## config.mk

```make
export PLATFORM = ihp-sg13g2
export DESIGN_NAME = uart_word_rx
export DESIGN_NICKNAME = d
export VERILOG_FILES = /design/src/rtl/uart_pkg.sv /design/src/rtl/uart_rx_byte.sv /design/src/rtl/uart_word_rx.sv
export SDC_FILE = /design/constraint.sdc
export NUM_CORES = 1
export LEC_CHECK = 0
export BUFFER_PORTS_ARGS = -buffer_cell sg13g2_buf_4
export CORE_AREA = 30 30 229 232
export CTS_CLUSTER_DIAMETER = 80
export DETAILED_ROUTE_END_ITERATION = 8
export DIE_AREA = 0 0 259 262
export PLACE_DENSITY = 0.7
export SLEW_MARGIN = 10
export SYNTH_ARGS = -nofsm -noshare
export SYNTH_HDL_FRONTEND = slang
export SYNTH_SLANG_ARGS = --single-unit
export TNS_END_PERCENT = 1
```

## constraint.sdc

```tcl
create_clock -name clock -period 1.39 [get_ports clock]
set_input_delay 0.278 -clock clock [delete_from_list [all_inputs] [get_ports clock]]
set_output_delay 0.278 -clock clock [all_outputs]
set_load 0.05 [all_outputs]
```

## src/rtl/uart_pkg.sv

```systemverilog
`default_nettype none
// ============================================================================
// Module      : uart_pkg
// Description : Shared types and elaboration helpers for the word receiver.
// Revision    : 1.0 - initial release
// ============================================================================
package uart_pkg;

    typedef enum logic [2:0] {
        WAIT_IDLE = 3'd0,
        IDLE      = 3'd1,
        START     = 3'd2,
        DATA      = 3'd3,
        PARITY    = 3'd4,
        STOP      = 3'd5
    } rx_state_t;

    // Rounded-to-nearest clock divider for one oversample tick.
    function automatic int calc_div(input longint clk_freq, input longint baud,
                                    input longint oversample);
        return int'((clk_freq + (baud * oversample) / 2) / (baud * oversample));
    endfunction

    function automatic int bytes_per_word(input int word_width, input int byte_width);
        return word_width / byte_width;
    endfunction

endpackage
`default_nettype wire

```

## src/rtl/uart_rx_byte.sv

```systemverilog
`default_nettype none
// ============================================================================
// Module      : uart_rx_byte
// Description : Synchronizer, oversample tick generator and bit-level FSM.
//               Optional even parity bit with UART_WORD_RX_PARITY_EN.
// Revision    : 1.0 - initial release
// ============================================================================
module uart_rx_byte
    import uart_pkg::*;
#(
    parameter int BYTE_WIDTH = 8,
    parameter int CLK_FREQ   = 200_000_000,
    parameter int BAUD       = 115200,
    parameter int OVERSAMPLE = 16
) (
    input  logic                  clock,
    input  logic                  reset,
    input  logic                  sig_in,
    output logic [BYTE_WIDTH-1:0] byte_data,
    output logic                  byte_valid,
    output logic                  frame_err,
`ifdef UART_WORD_RX_PARITY_EN
    output logic                  parity_err,
`endif
    output logic                  busy,
    output logic                  tick,
    output logic                  in_idle,
    output logic                  start_edge
);

    localparam int DIV     = calc_div(longint'(CLK_FREQ), longint'(BAUD), longint'(OVERSAMPLE));
    localparam int c_DIV_W = (DIV > 1) ? $clog2(DIV) : 1;
    localparam int c_PH_W  = $clog2(OVERSAMPLE);
    localparam int c_BIT_W = $clog2(BYTE_WIDTH);
    localparam logic [c_DIV_W-1:0] c_DIV_LAST = c_DIV_W'(DIV - 1);
    localparam logic [c_PH_W-1:0]  c_PH_MID   = c_PH_W'(OVERSAMPLE / 2 - 1);
    localparam logic [c_PH_W-1:0]  c_PH_LAST  = c_PH_W'(OVERSAMPLE - 1);
    localparam logic [c_BIT_W-1:0] c_BIT_LAST = c_BIT_W'(BYTE_WIDTH - 1);

    logic [1:0]            r_sync;
    logic                  r_line_d;
    logic [c_DIV_W-1:0]    r_div_cnt;
    rx_state_t             r_state, w_state_next;
    logic [c_PH_W-1:0]     r_phase, w_phase_next;
    logic [c_BIT_W-1:0]    r_bit_idx, w_bit_next;
    logic [BYTE_WIDTH-1:0] r_shift, w_shift_next;
    logic                  r_bad, w_bad_next;
    logic                  w_byte_done, w_frame_bad;
    logic [BYTE_WIDTH-1:0] r_byte_data;
    logic                  r_byte_valid, r_frame_err, r_busy;
`ifdef UART_WORD_RX_PARITY_EN
    logic                  w_par_bad, r_parity_err;
`endif

    logic w_line, w_fall, w_tick;
    assign w_line = r_sync[1];
    assign w_fall = r_line_d & ~w_line;
    assign w_tick = (r_div_cnt == c_DIV_LAST);

    always_comb begin
        w_state_next = r_state;
        w_phase_next = r_phase;
        w_bit_next   = r_bit_idx;
        w_shift_next = r_shift;
        w_bad_next   = r_bad;
        w_byte_done  = 1'b0;
        w_frame_bad  = 1'b0;
`ifdef UART_WORD_RX_PARITY_EN
        w_par_bad    = 1'b0;
`endif
        case (r_state)
            // Require a full bit-time of idle line before trusting edges.
            WAIT_IDLE: begin
                if (!w_line) begin
                    w_phase_next = '0;
                end else if (w_tick) begin
                    if (r_phase == c_PH_LAST) begin
                        w_phase_next = '0;
                        w_state_next = IDLE;
                    end else begin
                        w_phase_next = r_phase + c_PH_W'(1);
                    end
                end
            end
            IDLE: begin
                if (w_fall) begin
                    w_phase_next = '0;
                    w_state_next = START;
                end
            end
            START: begin
                if (w_tick) begin
                    if (r_phase == c_PH_MID) begin
                        w_phase_next = '0;
                        if (w_line) begin
                            w_state_next = IDLE;
                        end else begin
                            w_state_next = DATA;
                            w_bit_next   = '0;
                            w_bad_next   = 1'b0;
                        end
                    end else begin
                        w_phase_next = r_phase + c_PH_W'(1);
                    end
                end
            end
            DATA: begin
                if (w_tick) begin
                    if (r_phase == c_PH_LAST) begin
                        w_phase_next = '0;
                        w_shift_next = {w_line, r_shift[BYTE_WIDTH-1:1]};
                        if (r_bit_idx == c_BIT_LAST) begin
`ifdef UART_WORD_RX_PARITY_EN
                            w_state_next = PARITY;
`else
                            w_state_next = STOP;
`endif
                        end else begin
                            w_bit_next = r_bit_idx + c_BIT_W'(1);
                        end
                    end else begin
                        w_phase_next = r_phase + c_PH_W'(1);
                    end
                end
            end
`ifdef UART_WORD_RX_PARITY_EN
            PARITY: begin
                if (w_tick) begin
                    if (r_phase == c_PH_LAST) begin
                        w_phase_next = '0;
                        w_state_next = STOP;
                        if (w_line != ^r_shift) begin
                            w_par_bad  = 1'b1;
                            w_bad_next = 1'b1;
                        end
                    end else begin
                        w_phase_next = r_phase + c_PH_W'(1);
                    end
                end
            end
`endif
            STOP: begin
                if (w_tick) begin
                    if (r_phase == c_PH_LAST) begin
                        w_phase_next = '0;
                        if (w_line) begin
                            w_byte_done  = !r_bad;
                            w_state_next = IDLE;
                        end else begin
                            w_frame_bad  = 1'b1;
                            w_state_next = WAIT_IDLE;
                        end
                    end else begin
                        w_phase_next = r_phase + c_PH_W'(1);
                    end
                end
            end
            default: w_state_next = WAIT_IDLE;
        endcase
    end

    always_ff @(posedge clock or negedge reset) begin
        if (!reset) begin
            r_sync       <= 2'b11;
            r_line_d     <= 1'b1;
            r_div_cnt    <= '0;
            r_state      <= WAIT_IDLE;
            r_phase      <= '0;
            r_bit_idx    <= '0;
            r_shift      <= '0;
            r_bad        <= 1'b0;
            r_byte_data  <= '0;
            r_byte_valid <= 1'b0;
            r_frame_err  <= 1'b0;
            r_busy       <= 1'b0;
`ifdef UART_WORD_RX_PARITY_EN
            r_parity_err <= 1'b0;
`endif
        end else begin
            r_sync       <= {r_sync[0], sig_in};
            r_line_d     <= w_line;
            r_div_cnt    <= w_tick ? '0 : r_div_cnt + c_DIV_W'(1);
            r_state      <= w_state_next;
            r_phase      <= w_phase_next;
            r_bit_idx    <= w_bit_next;
            r_shift      <= w_shift_next;
            r_bad        <= w_bad_next;
            r_byte_valid <= w_byte_done;
            r_frame_err  <= w_frame_bad;
            r_busy       <= (w_state_next != IDLE);
            if (w_byte_done) begin
                r_byte_data <= r_shift;
            end
`ifdef UART_WORD_RX_PARITY_EN
            r_parity_err <= w_par_bad;
`endif
        end
    end

    assign byte_data  = r_byte_data;
    assign byte_valid = r_byte_valid;
    assign frame_err  = r_frame_err;
`ifdef UART_WORD_RX_PARITY_EN
    assign parity_err = r_parity_err;
`endif
    assign busy       = r_busy;
    assign tick       = w_tick;
    assign in_idle    = (r_state == IDLE);
    assign start_edge = (r_state == IDLE) && w_fall;

endmodule
`default_nettype wire

```

## src/rtl/uart_word_rx.sv

```systemverilog
`default_nettype none
// ============================================================================
// Module      : uart_word_rx
// Description : UART word receiver: byte assembly, inter-byte timeout and a
//               registered word FIFO. Parity option: UART_WORD_RX_PARITY_EN.
// Revision    : 1.0 - initial release
// ============================================================================
module uart_word_rx
    import uart_pkg::*;
#(
    parameter int WORD_WIDTH   = 32,
    parameter int BYTE_WIDTH   = 8,
    parameter int FIFO_DEPTH   = 4,
    parameter int CLK_FREQ     = 200_000_000,
    parameter int BAUD         = 115200,
    parameter int OVERSAMPLE   = 16,
    parameter int TIMEOUT_BITS = 20
) (
    input  logic                            clock,
    input  logic                            reset,
    input  logic                            sig_in,
    output logic [WORD_WIDTH-1:0]           word_data,
    output logic                            word_valid,
    input  logic                            word_ready,
    output logic [$clog2(FIFO_DEPTH+1)-1:0] fifo_count,
    output logic                            rx_busy,
    output logic                            frame_err,
    output logic                            overrun,
`ifdef UART_WORD_RX_PARITY_EN
    output logic                            parity_err,
`endif
    output logic                            timeout
);

    localparam int BYTES_PER_WORD = bytes_per_word(WORD_WIDTH, BYTE_WIDTH);
    localparam int c_BCNT_W = (BYTES_PER_WORD > 1) ? $clog2(BYTES_PER_WORD) : 1;
    localparam int c_PTR_W  = (FIFO_DEPTH > 1) ? $clog2(FIFO_DEPTH) : 1;
    localparam int c_CNT_W  = $clog2(FIFO_DEPTH + 1);
    localparam int c_PH_W   = $clog2(OVERSAMPLE);
    localparam int c_TO_W   = (TIMEOUT_BITS > 1) ? $clog2(TIMEOUT_BITS) : 1;
    localparam logic [c_BCNT_W-1:0] c_BCNT_LAST = c_BCNT_W'(BYTES_PER_WORD - 1);
    localparam logic [c_PTR_W-1:0]  c_PTR_LAST  = c_PTR_W'(FIFO_DEPTH - 1);
    localparam logic [c_CNT_W-1:0]  c_CNT_FULL  = c_CNT_W'(FIFO_DEPTH);
    localparam logic [c_PH_W-1:0]   c_PH_LAST   = c_PH_W'(OVERSAMPLE - 1);
    localparam logic [c_TO_W-1:0]   c_TO_LAST   = c_TO_W'(TIMEOUT_BITS - 1);

    logic [BYTE_WIDTH-1:0] w_byte_data;
    logic w_byte_valid, w_frame_err, w_busy, w_tick, w_in_idle, w_start_edge, w_discard;
`ifdef UART_WORD_RX_PARITY_EN
    logic w_parity_err;
`endif

    uart_rx_byte #(
        .BYTE_WIDTH (BYTE_WIDTH),
        .CLK_FREQ   (CLK_FREQ),
        .BAUD       (BAUD),
        .OVERSAMPLE (OVERSAMPLE)
    ) u_rx_byte (
        .clock      (clock),
        .reset      (reset),
        .sig_in     (sig_in),
        .byte_data  (w_byte_data),
        .byte_valid (w_byte_valid),
        .frame_err  (w_frame_err),
`ifdef UART_WORD_RX_PARITY_EN
        .parity_err (w_parity_err),
`endif
        .busy       (w_busy),
        .tick       (w_tick),
        .in_idle    (w_in_idle),
        .start_edge (w_start_edge)
    );

`ifdef UART_WORD_RX_PARITY_EN
    assign w_discard = w_frame_err | w_parity_err;
`else
    assign w_discard = w_frame_err;
`endif

    logic [c_BCNT_W-1:0]   r_byte_cnt;
    logic [WORD_WIDTH-1:0] r_word, w_word_next;
    logic [c_PH_W-1:0]     r_to_phase;
    logic [c_TO_W-1:0]     r_to_bits;
    logic                  r_timeout, r_overrun, w_to_fire;
    logic [WORD_WIDTH-1:0] r_mem [FIFO_DEPTH];
    logic [c_PTR_W-1:0]    r_wr_ptr, r_rd_ptr;
    logic [c_CNT_W-1:0]    r_count;
    logic                  w_last_byte, w_push_req, w_full, w_pop, w_push;

    // The word pushed includes the byte arriving this cycle.
    always_comb begin
        w_word_next = r_word;
        w_word_next[int'(r_byte_cnt) * BYTE_WIDTH +: BYTE_WIDTH] = w_byte_data;
        w_last_byte = (r_byte_cnt == c_BCNT_LAST);
        w_push_req  = w_byte_valid && w_last_byte;
        w_full      = (r_count == c_CNT_FULL);
        w_pop       = (r_count != '0) && word_ready;
        w_push      = w_push_req && (!w_full || w_pop);
        w_to_fire   = !w_start_edge && (r_byte_cnt != '0) && w_in_idle && w_tick &&
                      (r_to_phase == c_PH_LAST) && (r_to_bits == c_TO_LAST);
    end

    always_ff @(posedge clock or negedge reset) begin
        if (!reset) begin
            r_byte_cnt <= '0;
            r_word     <= '0;
        end else if (w_discard || w_to_fire || (w_byte_valid && w_last_byte)) begin
            r_byte_cnt <= '0;
            r_word     <= '0;
        end else if (w_byte_valid) begin
            r_byte_cnt <= r_byte_cnt + c_BCNT_W'(1);
            r_word     <= w_word_next;
        end
    end

    // A start edge restarts the idle measurement, so it beats a same-cycle timeout.
    always_ff @(posedge clock or negedge reset) begin
        if (!reset) begin
            r_to_phase <= '0;
            r_to_bits  <= '0;
            r_timeout  <= 1'b0;
        end else begin
            r_timeout <= w_to_fire;
            if (w_start_edge || r_byte_cnt == '0) begin
                r_to_phase <= '0;
                r_to_bits  <= '0;
            end else if (w_in_idle && w_tick) begin
                if (r_to_phase == c_PH_LAST) begin
                    r_to_phase <= '0;
                    r_to_bits  <= (r_to_bits == c_TO_LAST) ? '0 : r_to_bits + c_TO_W'(1);
                end else begin
                    r_to_phase <= r_to_phase + c_PH_W'(1);
                end
            end
        end
    end

    always_ff @(posedge clock or negedge reset) begin
        if (!reset) begin
            for (int i = 0; i < FIFO_DEPTH; i++) begin
                r_mem[i] <= '0;
            end
            r_wr_ptr  <= '0;
            r_rd_ptr  <= '0;
            r_count   <= '0;
            r_overrun <= 1'b0;
        end else begin
            r_overrun <= w_push_req && w_full && !w_pop;
            if (w_push) begin
                r_mem[r_wr_ptr] <= w_word_next;
                r_wr_ptr        <= (r_wr_ptr == c_PTR_LAST) ? '0 : r_wr_ptr + c_PTR_W'(1);
            end
            if (w_pop) begin
                r_rd_ptr <= (r_rd_ptr == c_PTR_LAST) ? '0 : r_rd_ptr + c_PTR_W'(1);
            end
            if (w_push && !w_pop) begin
                r_count <= r_count + c_CNT_W'(1);
            end else if (!w_push && w_pop) begin
                r_count <= r_count - c_CNT_W'(1);
            end
        end
    end

    assign word_data  = r_mem[r_rd_ptr];
    assign word_valid = (r_count != '0);
    assign fifo_count = r_count;
    assign rx_busy    = w_busy | (r_byte_cnt != '0);
    assign frame_err  = w_frame_err;
    assign overrun    = r_overrun;
    assign timeout    = r_timeout;
`ifdef UART_WORD_RX_PARITY_EN
    assign parity_err = w_parity_err;
`endif

endmodule
`default_nettype wire

```

==> flow_metrics.py, run 1 <==
metrics = {
    "outcome": {
        "status": "finished, final reports clean",
    },
    "clock_network": {
        "clock-sinks": 219,
        "clock_latency_ns": 0.30,
        "numCtsBuffers": 33,
        "cts-root-buf": "buf_8",
        "clkSlewWorstSetupHoldPaths_ns": 0.03,
        "cts_hold_buffers": 0,
        "cts_tree": "done",
        "htree_levels": 2,
        "cts.path.max_buffers": 3,
    },
    "yosys": {
        "synth-main-ff-cell": "dfrbpq_1",
        "post-synth-top-count-cell": "dfrbpq_1",
        "syn_nets": 980,
        "ys_ff_latch": 219,
        "seq_area_frac_synth": 0.584,
        "synth_top_area_share": 0.584,
        "syn_area_um2": 18400,
        "ys_types": 31,
        "syn_avg_cell_area_um2": 18.8,
        "ys.warnings.count": 1,
        "synth_cells": 976,
        "synthTopCellsByCount": "dfrbpq_1, nor2_1, nand2_1",
        "synth_largest_area_cell": "dfrbpq_1",
        "synth.area.top_cells": "dfrbpq_1, mux4_1, o21ai_1",
    },
    "final_layout": {
        "area_delta_synth_final_pct": 17.1,
        "utilization": 0.540,
        "diodes": 0,
        "fin_nets": 1155,
        "fin_area_um2": 21500,
        "drive_gt1_frac": 0.137,
    },
    "sta": {
        "period_minus_slack_ns": 1.36,
        "finalHoldViolations": 0,
        "setup_violations": 0,
        "drv_fanout": 0,
        "timing.hold.ws_ns": 0.0928,
        "fin_crit_sh": 0.977,
        "fin_worst_skew_ns": 0.00586,
        "worst_pin_slew_ns": 0.350,
        "fmax_mhz": 736,
        "final_max_slew_viol_count": 0,
        "maxSlewHeadroom": 0.861,
        "grt_setup_unrepaired": "yes",
    },
    "placed_design": {
        "dp_hpwl_mm": 23.4,
        "io_buffers": 43,
        "place_area_um2": 19800,
        "gp_congestion": 0.487,
    },
    "worst_setup_path": {
        "cp_data_required_time_ns": 1.11,
        "reg2reg_setup_slack_ns": 0.10,
        "cp-start-kind": "flop",
        "cp-end-kind": "output port",
        "critical_path_arrival_ns": 1.08,
        "path_class": "reg -> out",
        "r2r_cells": 9,
        "r2r_start": "u_rx_byte.r_div_cnt[5]",
        "timing.rr.end": "r_to_phase[2]",
        "cp_max_fo": 7,
    },
    "min_path": {
        "hp-class": "in -> reg",
        "min_path_cells": 2,
        "hp-start": "sig_in",
        "holdPathEnd": "u_rx_byte.r_sync[0]",
    },
    "global_routing": {
        "grt_usage": 0.0608,
        "antenna_found_initial": 0,
        "grt_overflow": 0,
        "grt_max_degree": 9,
        "grt_pass1_vias": 7808,
        "grt_pass1_wl_mm": 50.1,
    },
    "floorplan": {
        "io_pins": 44,
        "die_w_um": 259,
        "start_util": 0.461,
        "dieHeight_um": 262,
        "die_area_um2": 67900,
        "row_count": 53,
        "design.core.area_um2": 39800,
        "taps": 0,
    },
    "route": {
        "drtAntennaViolNets": 0,
        "vias": 7464,
        "drtPass1Iterations": 4,
        "wl_per_cell_um": 27.3,
        "drtIter0Drc": 237,
        "via_per_inst": 6.49,
        "wl_mm": 31.4,
        "maxUsedRoutingLayer": "Metal4",
        "metal2_length_mm": 16.7,
        "metal4_length_um": 379,
        "wl_metal3_mm": 14.3,
        "drt_drc_violations_left": 0,
    },
    "power_and_ir_drop": {
        "internal_power_w": 0.0132,
        "seqPwrFrac": 0.507,
        "pwr-share-comb": 0.190,
        "p_leak_nw": 1290,
        "p_per_area_nw_per_um2": 774,
        "peakVddDrop_mv": 15.0,
        "p_switching_w": 0.00340,
        "p_sw_frac": 0.204,
        "pwr-share-clk": 0.303,
    },
    "run": {
        "maxCapViolations": 0,
    },
}
area by class of cell:
class | instances | area (µm²)
sequential | 219 | 10700
timing repair buffer | 218 | 2350
clock buffer | 34 | 1430
fill | 2105 | 18300
multi-input combinational | 656 | 6850
inverter | 23 | 125
power groups by stage:
| stage | combinational (W) | clock [W] | sequential [W] |
|---|---|---|---|
| after floorplan | 0.00201 | 0 | 0.00849 |
| after global placement | 0.00308 | 0 | 0.00850 |
| after detailed placement | 0.00308 | 0 | 0.00850 |
| after CTS | 0.00315 | 0.00510 | 0.00843 |
| after global routing | 0.00332 | 0.00531 | 0.00844 |
| final | 0.00316 | 0.00505 | 0.00844 |
metrics by stage:
step / TNS [ns] / worst slack (ns) / total power [W] / cells
2_1_floorplan: -1.37 / -0.0601 / 0.0105 / 976
3_3_place_gp: 0 / 0.0532 / 0.0116 / 1112
3_5_place_dp: 0 / 0.0131 / 0.0116 / 1112
4_1_cts: -0.00249 / -0.00249 / 0.0167 / 1148
5_1_grt: -0.938 / -0.0474 / 0.0171 / 1150
6_report: 0 / 0.0315 / 0.0166 / 1150
flip-flops by register name, indices dropped and copies added, names as in the netlist, 2 cells and up:
register             count
r_mem                  128
r_wr_ptr                 2
r_rd_ptr                 2
u_rx_byte.r_state        3
u_rx_byte.r_shift        8
u_rx_byte.r_bit_idx      3
u_rx_byte.r_sync         2
r_to_phase               4
fifo_count               3
r_word                  32
u_rx_byte.r_div_cnt      7
u_rx_byte.byte_data      8
u_rx_byte.r_phase        4
r_to_bits                5
r_byte_cnt               2
layout by cell type, fill, tap and decap left out, types with 9 or more instances in the layout:
master and n:
a21oi_1 95, a22oi_1 12, buf_1 108, buf_16 30, buf_2 39, buf_4 53
buf_8 22, dfrbpq_1 218, inv_1 23, mux2_1 17, mux4_1 32, nand2_1 124
nand2b_1 11, nand3_1 15, nand4_1 9, nor2_1 133, nor3_1 22, o21ai_1 120
xor2_1 12
how the worst max path moves through the flow:
stage	startpoint	endpoint	slack, ns	depth (start not counted)
final	r_rd_ptr[0]	word_data[6]	0.03	3
after CTS	r_rd_ptr[0]	word_data[2]	-0.002	3
after global placement	u_rx_byte.r_div_cnt[5]	u_rx_byte.byte_data[0]	0.05	5
after detailed placement	word_ready	r_mem[67]	0.01	7
after floorplan	r_rd_ptr[0]	word_data[10]	-0.06	3
after global routing	u_rx_byte.r_div_cnt[5]	r_to_phase[1]	-0.05	9
kinds of logic (layout without fill, tap and decap cells):
kind of cell           count (synthesis)  after routing  share of synthesized area
AO/OA/AOI/OAI                        236            236                      0.119
AND/OR/NAND/NOR                      352            352                      0.154
XOR/XNOR                              19             19                     0.0150
flip-flops                           219            219                      0.584
multiplexers                          49             49                     0.0832
buffers and inverters                101            275                     0.0453
metal layers:
layer / GRT usage / vias up
Metal2: 0.145 / 3476
Metal5: 0 / -
Metal1: - / 3908
Metal4: 0.000316 / 0
Metal3: 0.102 / 80
critical path, cell delays in order, from the launching register on:
cell,delay [ns]
dfrbpq_2,0.20
buf_4,0.17
mux4_1,0.28
buf_4,0.12
what timing repair did:
| action | CTS | global route |
|---|---|---|
| setup endpoints to repair | 27 | 117 |
| gates resized for setup | 6 | 30 |
| pin swaps | 0 | 3 |
| setup buffers | 2 | 2 |
No activity file was read; power rests on OpenSTA's default activity.
==> run 2: changes to the inputs <==
--- a/config.mk
+++ b/config.mk
@@ -11,6 +11,7 @@
 export DETAILED_ROUTE_END_ITERATION = 8
 export DIE_AREA = 0 0 259 262
 export PLACE_DENSITY = 0.7
+export SETUP_SLACK_MARGIN = 0.2
 export SLEW_MARGIN = 10
 export SYNTH_ARGS = -nofsm -noshare
 export SYNTH_HDL_FRONTEND = slang
==> flow_metrics.py, run 2 (synthesis gave the netlist of run 1 again) <==
metrics = {
    "outcome": {
        "status": "finished, final reports clean",
    },
    "worst_setup_path": {
        "cp-end-kind": "output port",
        "critical_path_arrival_ns": 1.08,
        "cp_slowest_cell": "mux4_1",
        "cp-start-kind": "flop",
        "cp_data_required_time_ns": 1.11,
        "cp_max_fo": 6,
        "path_class": "reg -> out",
        "critical_path.max_stage_delay_ns": 0.27,
        "crit_path_frequent_cell": "buf_16",
        "r2r_cells": 7,
        "reg2reg_setup_slack_ns": 0.05,
        "path_cells": "buf_16 -> buf_16 -> mux4_1 -> buf_8",
        "r2r_start": "r_byte_cnt[1]",
        "timing.rr.end": "r_mem[13]",
    },
    "final_layout": {
        "final_cell_mix": "dfrbpq_1, o21ai_1, nor2_1",
        "largest_register_ffs": 128,
        "top_register": "r_mem",
        "num-fill-cells": 1912,
        "fin_area_um2": 23200,
        "fin_nets": 1161,
        "area_delta_synth_final_pct": 26.6,
        "drive_gt1_frac": 0.239,
        "mostFrequentLayoutCell": "dfrbpq_1",
        "diodes": 0,
        "reg_top3": "r_mem (128), r_word (32)",
    },
    "floorplan": {
        "die_area_um2": 67900,
        "row_count": 53,
        "start_util": 0.461,
        "taps": 0,
        "design.core.area_um2": 39800,
        "io_pins": 44,
        "dieHeight_um": 262,
        "die_w_um": 259,
    },
    "sta": {
        "fmax_mhz": 736,
        "period_minus_slack_ns": 1.36,
        "worst_pin_slew_ns": 0.327,
        "maxSlewHeadroom": 0.870,
        "grt_setup_unrepaired": "yes",
        "final_max_slew_viol_count": 0,
        "fin_ws_ns": 0.0317,
        "fin_crit_sh": 0.977,
        "fin_worst_skew_ns": 0.00823,
        "setup_violations": 0,
        "finalHoldViolations": 0,
        "drv_fanout": 0,
    },
    "power_and_ir_drop": {
        "peakVddDrop_mv": 18.0,
        "p_per_area_nw_per_um2": 723,
        "p_leak_nw": 1240,
    },
    "route": {
        "drtPass1Iterations": 5,
        "vias": 7796,
        "drtIter0Drc": 441,
        "via_per_inst": 6.73,
        "drt_drc_violations_left": 0,
        "wl_per_cell_um": 29.9,
        "drtAntennaViolNets": 0,
        "wl_mm": 34.6,
    },
    "global_routing": {
        "grt_usage": 0.0632,
        "antenna_found_initial": 0,
        "grt_pass1_wl_mm": 51.8,
        "grt_overflow": 0,
        "grt_max_degree": 9,
        "grt_pass1_vias": 7945,
    },
    "min_path": {
        "min_path_cells": 2,
        "hp-start": "sig_in",
        "holdPathEnd": "u_rx_byte.r_sync[0]",
        "hp-class": "in -> reg",
    },
    "placed_design": {
        "place_area_um2": 19900,
        "dp_hpwl_mm": 24.3,
        "gp_congestion": 0.489,
        "io_buffers": 43,
        "place_ws_ns": -0.127,
    },
    "run": {
        "maxCapViolations": 0,
    },
    "clock_network": {
        "cts_tree": "done",
        "htree_levels": 2,
        "numCtsBuffers": 33,
        "clkSlewWorstSetupHoldPaths_ns": 0.03,
        "clock_latency_ns": 0.30,
        "cts_hold_buffers": 0,
        "clock-sinks": 219,
        "cts-root-buf": "buf_8",
        "cts.path.max_buffers": 3,
    },
}
[run 2: cell types whose count changed in the layout (fill, tap and decap cells not counted), moves of 2 or more]
cell | before | now
buf_1 | 108 | 80
buf_16 | 30 | 60
buf_2 | 39 | 34
buf_4 | 53 | 39
buf_8 | 22 | 44
dfrbpq_1 | 218 | 209
dfrbpq_2 | 1 | 10
inv_2 | 0 | 3
nand2_1 | 124 | 90
nand2_2 | 0 | 34
nand2b_1 | 11 | 9
nand2b_2 | 1 | 3
nor2_1 | 133 | 99
nor2_2 | 1 | 35
[run 2: cell type report]
| class | instances | area (µm²) | area share |
|---|---|---|---|
| clock buffers | 33 | 1390 | 0.0597 |
| clock inverters | 3 | 20.0 | 0.000859 |
| inverters | 23 | 127 | 0.00546 |
| multi-input cells | 656 | 7130 | 0.307 |
| flip-flops and latches | 219 | 10700 | 0.462 |
| repair buffers | 224 | 3830 | 0.165 |
[run 2: worst max-delay path: cells and delay by family, from the launching register on]
| family | cells | cell delay (ns) |
|---|---|---|
| DFF | 1 | 0.21 |
| buffers and inverters | 3 | 0.30 |
| muxes | 1 | 0.27 |
[run 2: routing by layer]
layer / GRT usage / share of wire / vias to the layer above / routed length (µm)
Metal1: - / - / 3938 / -
Metal2: 0.159 / 0.56 / 3708 / 19400
Metal3: 0.0998 / 0.42 / 146 / 14400
Metal4: 0 / 0.021 / 4 / 714
Metal5: 0 / 0.00069 / - / 24
[run 2: timing repair]
item,in CTS,in global routing
resized for setup,19,240
setup endpoints to repair,221,231
pin swaps,1,46
setup buffers,5,1
[run 2: how the worst max path moves through the flow]
stage | start | to
after floorplan | r_rd_ptr[0] | word_data[10]
after global placement | u_rx_byte.r_div_cnt[5] | u_rx_byte.busy
after detailed placement | word_ready | r_mem[32]
after CTS | r_rd_ptr[0] | word_data[11]
after global routing | r_rd_ptr[0] | word_data[28]
final | r_rd_ptr[0] | word_data[23]
[run 2: report_power, final]
| part | total (W) | switching [W] | internal, W |
|---|---|---|---|
| sequential | 0.00844 | 0.0000224 | 0.00842 |
| clock | 0.00495 | 0.00177 | 0.00318 |
| combinational | 0.00341 | 0.00166 | 0.00175 |
[run 2: metrics by stage]
step	total power, W	cells	TNS [ns]	hold WS [ns]	util
global placement	0.0116	1114	0	0.186	0.500
floorplan	0.0105	976	0	0.184	-
detailed placement	0.0116	1116	-0.624	0.188	0.500
global route	0.0172	1158	-0.302	0.0610	0.584
finish	0.0168	1158	0	0.101	0.584
CTS	0.0167	1157	0	0.0753	0.540
==> run 3: changes to the inputs <==
==> constraint.sdc (replaced) <==
create_clock -name clock -period 1.39 [get_ports clock]
set_input_delay 0.278 -clock clock [delete_from_list [all_inputs] [get_ports clock]]
set_output_delay 0.278 -clock clock [all_outputs]
set_load 0.1 [all_outputs]
==> flow_metrics.py, run 3 (synthesis gave the netlist of run 1 again) <==
metrics = {
    "power_and_ir_drop": {
        "fin_total_pwr_w": 0.0182,
        "p_switching_w": 0.00445,
        "seqPwrFrac": 0.464,
        "p_sw_frac": 0.244,
        "internal_power_w": 0.0138,
        "p_leak_nw": 1200,
        "peakVddDrop_mv": 21.4,
        "pwr-share-clk": 0.273,
        "pwr-share-comb": 0.263,
        "p_per_area_nw_per_um2": 740,
    },
    "worst_setup_path": {
        "r2r_cells": 9,
        "reg2reg_setup_slack_ns": -0.02,
        "critical_path_arrival_ns": 1.59,
        "path_class": "reg -> reg",
        "cp-start-kind": "flop",
        "startpoint": "r_byte_cnt[1]",
        "cp_max_fo": 8,
        "cp-end-kind": "flop",
        "r2r_start": "r_byte_cnt[1]",
        "cp_data_required_time_ns": 1.57,
        "timing.rr.end": "r_mem[95]",
    },
    "sta": {
        "fin_worst_skew_ns": 0.00731,
        "finalHoldViolations": 0,
        "grt_setup_unrepaired": "yes",
        "drv_fanout": 0,
        "fin_ws_ns": -0.0214,
        "setup_violations": 4,
        "worst_pin_slew_ns": 0.312,
        "final_max_slew_viol_count": 0,
        "finalSetupTns_ns": -0.0509,
        "fin_crit_sh": 1.02,
        "fmax_mhz": 709,
        "timing.hold.ws_ns": 0.0913,
        "maxSlewHeadroom": 0.875,
        "period_minus_slack_ns": 1.41,
    },
    "min_path": {
        "hp-start": "sig_in",
        "min_path_cells": 2,
        "hp-class": "in -> reg",
        "holdPathEnd": "u_rx_byte.r_sync[0]",
    },
    "clock_network": {
        "clkSlewWorstSetupHoldPaths_ns": 0.03,
        "clock_latency_ns": 0.30,
        "clock-sinks": 219,
        "cts_tree": "done",
        "cts.path.max_buffers": 3,
        "htree_levels": 2,
        "cts-root-buf": "buf_8",
        "numCtsBuffers": 33,
    },
    "placed_design": {
        "gp_congestion": 0.489,
        "place_inst": 1118,
        "place_ws_ns": -0.0812,
        "io_buffers": 43,
        "dp_hpwl_mm": 24.4,
    },
    "floorplan": {
        "io_pins": 44,
        "design.core.area_um2": 39800,
        "taps": 0,
        "dieHeight_um": 262,
        "die_area_um2": 67900,
        "row_count": 53,
        "start_util": 0.461,
        "die_w_um": 259,
    },
    "final_layout": {
        "reg_top3": "r_mem (128), r_word (32)",
        "mostFrequentLayoutCell": "dfrbpq_1",
        "drive_gt1_frac": 0.328,
        "fin_cells": 1172,
        "final_cell_mix": "dfrbpq_1, o21ai_1, buf_1",
        "largest_register_ffs": 128,
        "top_register": "r_mem",
        "fin_nets": 1176,
        "diodes": 0,
        "area_delta_synth_final_pct": 34.2,
    },
    "global_routing": {
        "antenna_found_initial": 0,
        "grt.metal2_usage": 0.169,
        "grtUsagemetal3": 0.0973,
        "grt_usage": 0.0654,
        "gr-usage-metal4": 0.00221,
        "grt_pass1_wl_mm": 53.5,
        "grt_pass1_vias": 7973,
        "grt_max_degree": 9,
        "grt_overflow": 0,
        "grt.busiest_layer": "Metal2",
    },
    "route": {
        "wl_mm": 36.5,
        "drtAntennaViolNets": 0,
        "drtIter0Drc": 431,
        "vias": 7801,
        "drt_drc_violations_left": 0,
        "wl_per_cell_um": 31.1,
        "via_per_inst": 6.66,
        "drtPass1Iterations": 5,
    },
    "run": {
        "maxCapViolations": 0,
    },
    "outcome": {
        "status": "complete, but fails checks",
        "violations": "negative setup slack",
    },
}
==> run 3: power groups by stage <==
stage	registers [W]	logic (W)	clock network, W
final	0.00846	0.00480	0.00497
after detailed placement	0.00854	0.00403	0
after global routing	0.00846	0.00495	0.00522
after global placement	0.00854	0.00403	0
after floorplan	0.00849	0.00298	0
after CTS	0.00845	0.00486	0.00502
==> run 3: worst max-delay path by stage <==
stage | to
detailed placement | r_mem[110]
floorplan | u_rx_byte.r_shift[6]
global route | r_mem[92]
CTS | word_data[1]
finish | r_mem[95]
global placement | r_mem[115]
==> run 3: routing by layer <==
layer   vias to the layer above  wire length [µm]
Metal5                        -                 0
Metal4                        0              1470
Metal3                      205             14100
Metal2                     3627             20900
Metal1                     3969                 -
==> run 3: repair_timing <==
| item | CTS | global route |
|---|---|---|
| setup buffers | 13 | 6 |
| resized for setup | 218 | 213 |
| pin swaps | 33 | 74 |
| setup endpoints to repair | 218 | 228 |
| hold buffers | 0 | 0 |
==> run 3: critical path: stages (launching register included) <==
cell,delay (ns)
dfrbpq_2,0.21
nand3_1,0.17
a21oi_2,0.14
nand3b_1,0.26
buf_8,0.18
buf_16,0.09
buf_16,0.08
buf_8,0.07
nand2_2,0.04
o21ai_1,0.05
==> run 3: area by class of cell <==
class                   instances  area (µm²)
clock buffers                  33        1390
clock inverters                 2        16.3
fillers                      1798       15200
inverters                      23         134
multi-input cells             656        7500
flip-flops and latches        219       10800
repair buffers                239        4840
==> run 3: stage by stage <==
step	area [µm²]	utilization
CTS	23000	0.578
finish	24600	0.619
detailed placement	19900	0.501
global route	24600	0.619
floorplan	18500	-
global placement	19900	0.500
